<file path="src/rtl/chunked_add_sequencer.sv">
// Wide adder that reuses one CHUNK-bit adder stage over WIDTH/CHUNK cycles,
// least-significant chunk first, with valid/ready handshakes on both sides.
module chunked_add_sequencer #(
    parameter int WIDTH = 512,
    parameter int CHUNK = 64
) (
    input  logic             clk_i,
    input  logic             rst_ni,
    input  logic             in_valid_i,
    output logic             in_ready_o,
    input  logic [WIDTH-1:0] a_i,
    input  logic [WIDTH-1:0] b_i,
    input  logic             cin_i,
    output logic             out_valid_o,
    input  logic             out_ready_i,
    output logic [WIDTH-1:0] sum_o,
    output logic             cout_o,
    output logic             busy_o
);
    localparam int NCH = WIDTH / CHUNK;
    localparam int CW  = (NCH > 1) ? $clog2(NCH) : 1;
    localparam logic [CW-1:0] LAST = CW'(NCH - 1);

    typedef enum logic [1:0] {IDLE, RUN, DONE} state_e;

    state_e           state_q;
    logic [CW-1:0]    cnt_q;
    logic             carry_q;
    logic             cout_q;
    logic [WIDTH-1:0] opA_q;
    logic [WIDTH-1:0] opB_q;
    logic [WIDTH-1:0] sum_q;

    logic [CHUNK-1:0] chunkSum_d;
    logic             chunkCarry_d;
    logic [WIDTH-1:0] opANext_d;
    logic [WIDTH-1:0] opBNext_d;
    logic [WIDTH-1:0] sumNext_d;

    // The only adder in the design: CHUNK bits plus the carry held from the previous chunk.
    assign {chunkCarry_d, chunkSum_d} = {1'b0, opA_q[CHUNK-1:0]}
                                      + {1'b0, opB_q[CHUNK-1:0]}
                                      + {{CHUNK{1'b0}}, carry_q};

    generate
        if (NCH == 1) begin : g_single
            assign opANext_d = '0;
            assign opBNext_d = '0;
            assign sumNext_d = chunkSum_d;
        end else begin : g_multi
            assign opANext_d = {{CHUNK{1'b0}}, opA_q[WIDTH-1:CHUNK]};
            assign opBNext_d = {{CHUNK{1'b0}}, opB_q[WIDTH-1:CHUNK]};
            assign sumNext_d = {chunkSum_d, sum_q[WIDTH-1:CHUNK]};
        end
    endgenerate

    always_ff @(posedge clk_i or negedge rst_ni) begin
        if (!rst_ni) begin
            state_q <= IDLE;
            cnt_q   <= '0;
            carry_q <= 1'b0;
            cout_q  <= 1'b0;
            opA_q   <= '0;
            opB_q   <= '0;
            sum_q   <= '0;
        end else begin
            case (state_q)
                IDLE: begin
                    if (in_valid_i) begin
                        opA_q   <= a_i;
                        opB_q   <= b_i;
                        carry_q <= cin_i;
                        cnt_q   <= '0;
                        state_q <= RUN;
                    end
                end
                RUN: begin
                    opA_q   <= opANext_d;
                    opB_q   <= opBNext_d;
                    sum_q   <= sumNext_d;
                    carry_q <= chunkCarry_d;
                    cnt_q   <= cnt_q + CW'(1);
                    // Last chunk: the accumulator now holds the whole sum.
                    if (cnt_q == LAST) begin
                        cout_q  <= chunkCarry_d;
                        state_q <= DONE;
                    end
                end
                DONE: begin
                    if (out_ready_i) begin
                        state_q <= IDLE;
                    end
                end
                default: state_q <= IDLE;
            endcase
        end
    end

    assign in_ready_o  = (state_q == IDLE);
    assign out_valid_o = (state_q == DONE);
    assign busy_o      = (state_q != IDLE);
    assign sum_o       = sum_q;
    assign cout_o      = cout_q;

endmodule
</file>
<file path="config.mk">
export PLATFORM = asap7
export DESIGN_NAME = chunked_add_sequencer
export DESIGN_NICKNAME = d
export VERILOG_FILES = /design/src/rtl/chunked_add_sequencer.sv
export SDC_FILE = /design/constraint.sdc
export NUM_CORES = 2
export LEC_CHECK = 0
export BUFFER_PORTS_ARGS = -buffer_cell BUFx2_ASAP7_75t_R
export CORE_AREA = 1 1 52.1 52.3
export CORNER = TC
export DETAILED_ROUTE_END_ITERATION = 6
export DIE_AREA = 0 0 53.1 53.3
export PLACE_DENSITY = 0.67
export RECOVER_POWER = 100
export SLEW_MARGIN = 20
export SYNTH_ARGS = -nofsm -noshare
export SYNTH_HDL_FRONTEND = slang
export SYNTH_SLANG_ARGS = --single-unit
</file>
<file path="constraint.sdc">
# times in ps, capacitances in fF
create_clock -name clk_i -period 1100 [get_ports clk_i]
set_input_delay 165 -clock clk_i [delete_from_list [all_inputs] [get_ports clk_i]]
set_output_delay 165 -clock clk_i [all_outputs]
set_load 2 [all_outputs]
</file>
Word level (Yosys, flattened, before mapping):

Index checks and enable logic that the tools add are counted.

* output and inout port bits: 516
* register bits after elaboration: 1543
* word-level logic and storage cells: 34
* input port bits: 1029

* $add $sub $neg: 3
* multiplexer cells: 12
* equal/unequal tests: 6
* reductions and logical operators: 6

Operators with widths (number)
* case mux 512 bit (2 select lines): 2
* two-way mux 512 bit: 2
* adder 64 x 64 -> 65 bit: 1
* adder 65 x 1 -> 65 bit: 1
* two-way mux 2 bit: 3
* case mux 2 bit (3 select lines): 1
* case mux 3 bit (2 select lines): 1
* inequality test 2 bit, second input constant: 2
* AND reduction 2 bit: 2
* nonzero test 2 bit: 2
* adder 3 x 1 -> 3 bit, second input constant: 1
* == test 3 bit, second input constant: 1
* two-way mux 3 bit: 1
* AND reduction 3 bit: 1
* == test 2 x 1 -> 1 bit, second input constant: 1
* == test 2 bit, second input constant: 1
* zero test 2 bit: 1
* inequality test 2 x 1 -> 1 bit, second input constant: 1
* case mux 1 bit (2 select lines): 1
* two-way mux 1 bit: 1

Logic depth before layout (Yosys ltp):

* word-level depth: 3
* depth in mapped cells: 13
* depth with buffers taken out: 13

Worst setup path before layout:

No wires, ideal clock.

* path kind: reg-to-reg
* from: reg opA_q[0]
* to: reg sum_q[498] (netlist: sum_o[498])
* slack: 645.2 ps
* period minus slack after synthesis: 454.8 ps
* setup time: 22.2 ps
* data required time: 1077.8 ps
* arrival time: 432.6 ps
* path buffers: 0
* stages on the path, launching flop included: 14
* cell sequence: DFFASRHQNx1 -> INVx1 -> FAx1 -> INVx1 -> FAx1 -> MAJx2 -> OA211x2 -> OR4x1 -> AO221x1 -> AND2x2 -> OAI21x1 -> AND3x1 -> OR5x1 -> AND4x1

* longest elaborated chain between the ends: 2

Ends and longest elaborated chain
* from (decl): line 30 `logic [WIDTH-1:0] opA_q;`
* from (signal assigned): line 70 `opA_q <= a_i;`
* from (signal assigned): line 78 `opA_q <= opANext_d;`
* adder 64 x 64 -> 65 bit: line 42 `+ {1'b0, opB_q[CHUNK-1:0]}`
* adder 65 x 1 -> 65 bit: line 43 `+ {{CHUNK{1'b0}}, carry_q};`
* to (signal assigned): line 80 `sum_q <= sumNext_d;`
* to (decl): line 32 `logic [WIDTH-1:0] sum_q;`

No other way between the ends.
A chain may end at the register's enable or synchronous reset.

Worst setup path in the final report:

* from: reg state_q[0]
* to: reg carry_q

* longest elaborated chain between the ends: 3
* elaborated cells between the ends (all ways): 6
* those cells by class: eq/ne: 2; mux: 1; reduce/logical: 3

Ends and longest elaborated chain
* from (decl): line 26 `state_e state_q;`
* from (signal assigned): line 59 `state_q <= IDLE;`
* from (signal assigned): line 74 `state_q <= RUN;`
* from (signal assigned): line 86 `state_q <= DONE;`
* == test 2 x 1 -> 1 bit / zero test 2 bit (equally long branches): line 67 `case (state_q)`
* nonzero test 2 bit (no line) / inequality test 2 bit (equally long branches)
* AND reduction 2 bit (no line)
* to (signal assigned): line 72 `carry_q <= cin_i;`
* to (signal assigned): line 81 `carry_q <= chunkCarry_d;`
* to (decl): line 28 `logic carry_q;`

Several ways; a longest one is shown, not always the timed one.

==> summary.txt <==
Critical path
  • CP delay by family, top: buffers and inverters
  • Max incr delay on CP: around 160 ps
  • Critical Path Slowest Stage Cell: BUFx2
  • Largest fanout on the critical path: around 80
  • Crit-path cells: INVx1 -> BUFx2 -> AND2x2 -> BUFx2 -> BUFx2 -> BUFx2 -> OAI21x1 -> OAI22x1
  • Element type at the critical path start: flip-flop
  • Critical path endpoint category: flip-flop
  • Crit path DAT: approximately 930 ps
  • Crit Path Class: reg -> reg
  • Critical Path RT: about 1200 ps
  • Most used cell, CP: BUFx2
  • Buf/Inv on CP: 5

Floorplan
  • Die X: roughly 53 um
  • Initial Util: approximately 44%
  • FP Rows: ~190
  • Ports: between 1500 and 2000
  • Die area: between 0.002 and 0.003 mm^2
  • Core area: around 0.0026 mm^2
  • Die H: 53.3 um

Clock tree
  • Clk Latency, worst-skew pair: about 110 ps
  • Post-CTS Hold Fix Bufs: 0
  • Setup bufs post-CTS: 0
  • Clk buf depth: 3
  • CTS sink cnt: 1543
  • CTS buffer count: 87
  • Htree depth: 3
  • Root buffer cell: BUFx16f
  • CTS tree: built
  • Reg clk slew, reported paths: 18 ps
  • Cts repair resizes: 0

Yosys
  • Avg Cell Area, Syn: about 0.15 um^2
  • Synth Cell Area: between 0.001 and 0.0015 mm^2
  • Synth cell types: 45
  • Ys async rst share: 100%
  • Yosys warns: 1
  • Register area share after synthesis: between 50% and 60%
  • Post-synth top area cell: DFFASRHQNx1
  • Post-synth top area share: between 50% and 60%
  • Main area contributors after synthesis: DFFASRHQNx1, OA211x2, AOI21x1
  • Prevailing post-synth register cell: DFFASRHQNx1
  • Flops & latches, synth: ~1500
  • Synthesized instance count: 7485

GRT
  • Tot GR Track Use: between 10 and 15%
  • Vias in the first global route: between 70000 and 80000
  • Largest net degree at the start of global routing: 213
  • Grt ovf: 0
  • First-pass GRT wire length: 50400 um

STA
  • Tmin final: roughly 850 ps
  • # setup viols final: 0
  • Final period utilization: ~77%
  • Tightest Pin Transition: about 650 ps
  • TNS Setup: 0 ps
  • Fmax: 1.18 GHz
  • Fin Hold WS: approximately 56 ps
  • Final Skew: between 10 and 15 ps
  • Final hold violations: 0
  • Slew HR: -105%
  • Slew Limit Fails: ~2700
  • RSZ-0062 raised after global routing: false

Finish
  • Ant. Diodes: 0
  • Share of cells above drive strength 1: roughly 36%
  • Layout Nets: roughly 11000
  • Core Util, Final: between 50% and 60%
  • Layout area overhead: 18.1%
  • Most common cell after layout, fill and taps aside: BUFx2
  • Fillers: ~13000
  • Finished Cell Area: roughly 0.0014 mm^2
  • Most frequent cells in the layout: BUFx2, DFFASRHQNx1, TIEHIx1

Power and ir drop
  • Leak: 0.863 uW
  • Max VDD drop: between 3 and 4 mV
  • Cell Pwr Density: approximately 8100 mW/mm^2
  • PnR Total Power: approximately 11000 uW

Place
  • HPWL after DPL: 28000 um
  • Post-DP Area: around 0.0013 mm^2
  • IO buf count: 1544
  • GP Congestion: between 0.6 and 0.7

Drt
  • Drt first pass iters: 5
  • DRT iter0 DRCs: approximately 3000
  • Vias/cell: roughly 8.1
  • Wirelength per Cell: approximately 3.4 um
  • Post-DRT Antenna Nets: 0
  • Drt total wl: between 30000 and 40000 um
  • DRC Markers: 0
  • Via count: 86900

Hold path
  • Tightest Hold Check Type: reg -> reg

Run status
  • Status: complete, but fails checks
  • Failing checks: max-capacitance violations, max-slew violations

Job
  • Max-cap violation count: 6
worst paths after layout:
check / from / to / cells past startpoint / slack, ps
max: state_q[0]$_DFFE_PN0P_ / carry_q$_DFFE_PN0P_ / 8 / 251
max reg2reg: state_q[0]$_DFFE_PN0P_ / carry_q$_DFFE_PN0P_ / 8 / 251
min reg2reg: opB_q[328]$_DFFE_PN0P_ / opB_q[328]$_DFFE_PN0P_ / 1 / 56
min in group asynchronous: rst_ni / sum_o[13]$_DFFE_PN0P_ / 1 / 91
min: opB_q[328]$_DFFE_PN0P_ / opB_q[328]$_DFFE_PN0P_ / 1 / 56
max in group asynchronous: rst_ni / sum_o[376]$_DFFE_PN0P_ / 4 / 253
cells by family (layout without fill, tap and decap cells):
logic type / after synthesis / after routing / share of synthesized area, %
other: 1 / 1543 / 0.00380
xor gates and xnor gates: 140 / 140 / 1.96
DFF: 1543 / 1543 / 50.8
adders and majority gates: 55 / 55 / 0.639
and+or+nand+nor: 1687 / 1687 / 13.0
AOI/OAI and AO/OA: 2711 / 2711 / 26.8
buffers and inverters: 1348 / 2495 / 6.84
per-layer routing:
layer  GRT usage (%)  wire, um
M2              32.0     11400
M3              26.9     16200
M4              7.65      5680
M5              7.17      2870
M6                 0        24
M7            0.0311        20
cells in the mapped netlist (all sizes together) (4+ instances only):
cell type,number
AND2,55
AND3,23
AND4,47
AO21,108
AO211,7
AO22,4
AO221,11
AO31,6
AO32,129
AOI21,905
AOI211,5
BUF,662
DFFASRHQN,1543
INV,686
MAJ,53
NAND2,971
NAND3,4
NOR2,19
NOR3,5
OA21,552
OA211,917
OA22,13
OA221,4
OAI21,30
OAI22,9
OR2,54
OR3,473
OR4,27
OR5,6
XNOR2,73
XOR2,67
cell type report:
| type | count | area (um^2) | area share (%) |
|---|---|---|---|
| Clock inverter | 38 | 5.92 | 0.435 |
| Timing Repair Buffer | 1649 | 124 | 9.14 |
| Tap cell | 569 | 16.6 | 1.22 |
| Tie cell | 1543 | 67.5 | 4.96 |
| Multi-Input combinational cell | 4593 | 489 | 35.9 |
| Inverter | 686 | 30.0 | 2.21 |
| Clock buffer | 122 | 43.0 | 3.16 |
| Sequential cell | 1543 | 585 | 43.0 |
where the power goes:
| group | switching (uW) | internal, uW |
|---|---|---|
| sequential | 630 | 2860 |
| combinational | 3130 | 2850 |
| clock | 637 | 894 |
| total | 4390 | 6610 |
flip-flops by register name, summed over array words and instances, names as in the netlist:
name,count
opA_q,512
opB_q,512
sum_o,512
cnt_q,3
state_q,2
carry_q,1
cout_o,1
through the flow:
stage,setup WS [ps],instances
after floorplan,645,9027
after CTS,464,10700
after global placement,540,10600
after global routing,220,10700
final,251,10700
after detailed placement,530,10600
No activity file was read; power rests on OpenSTA's default activity.
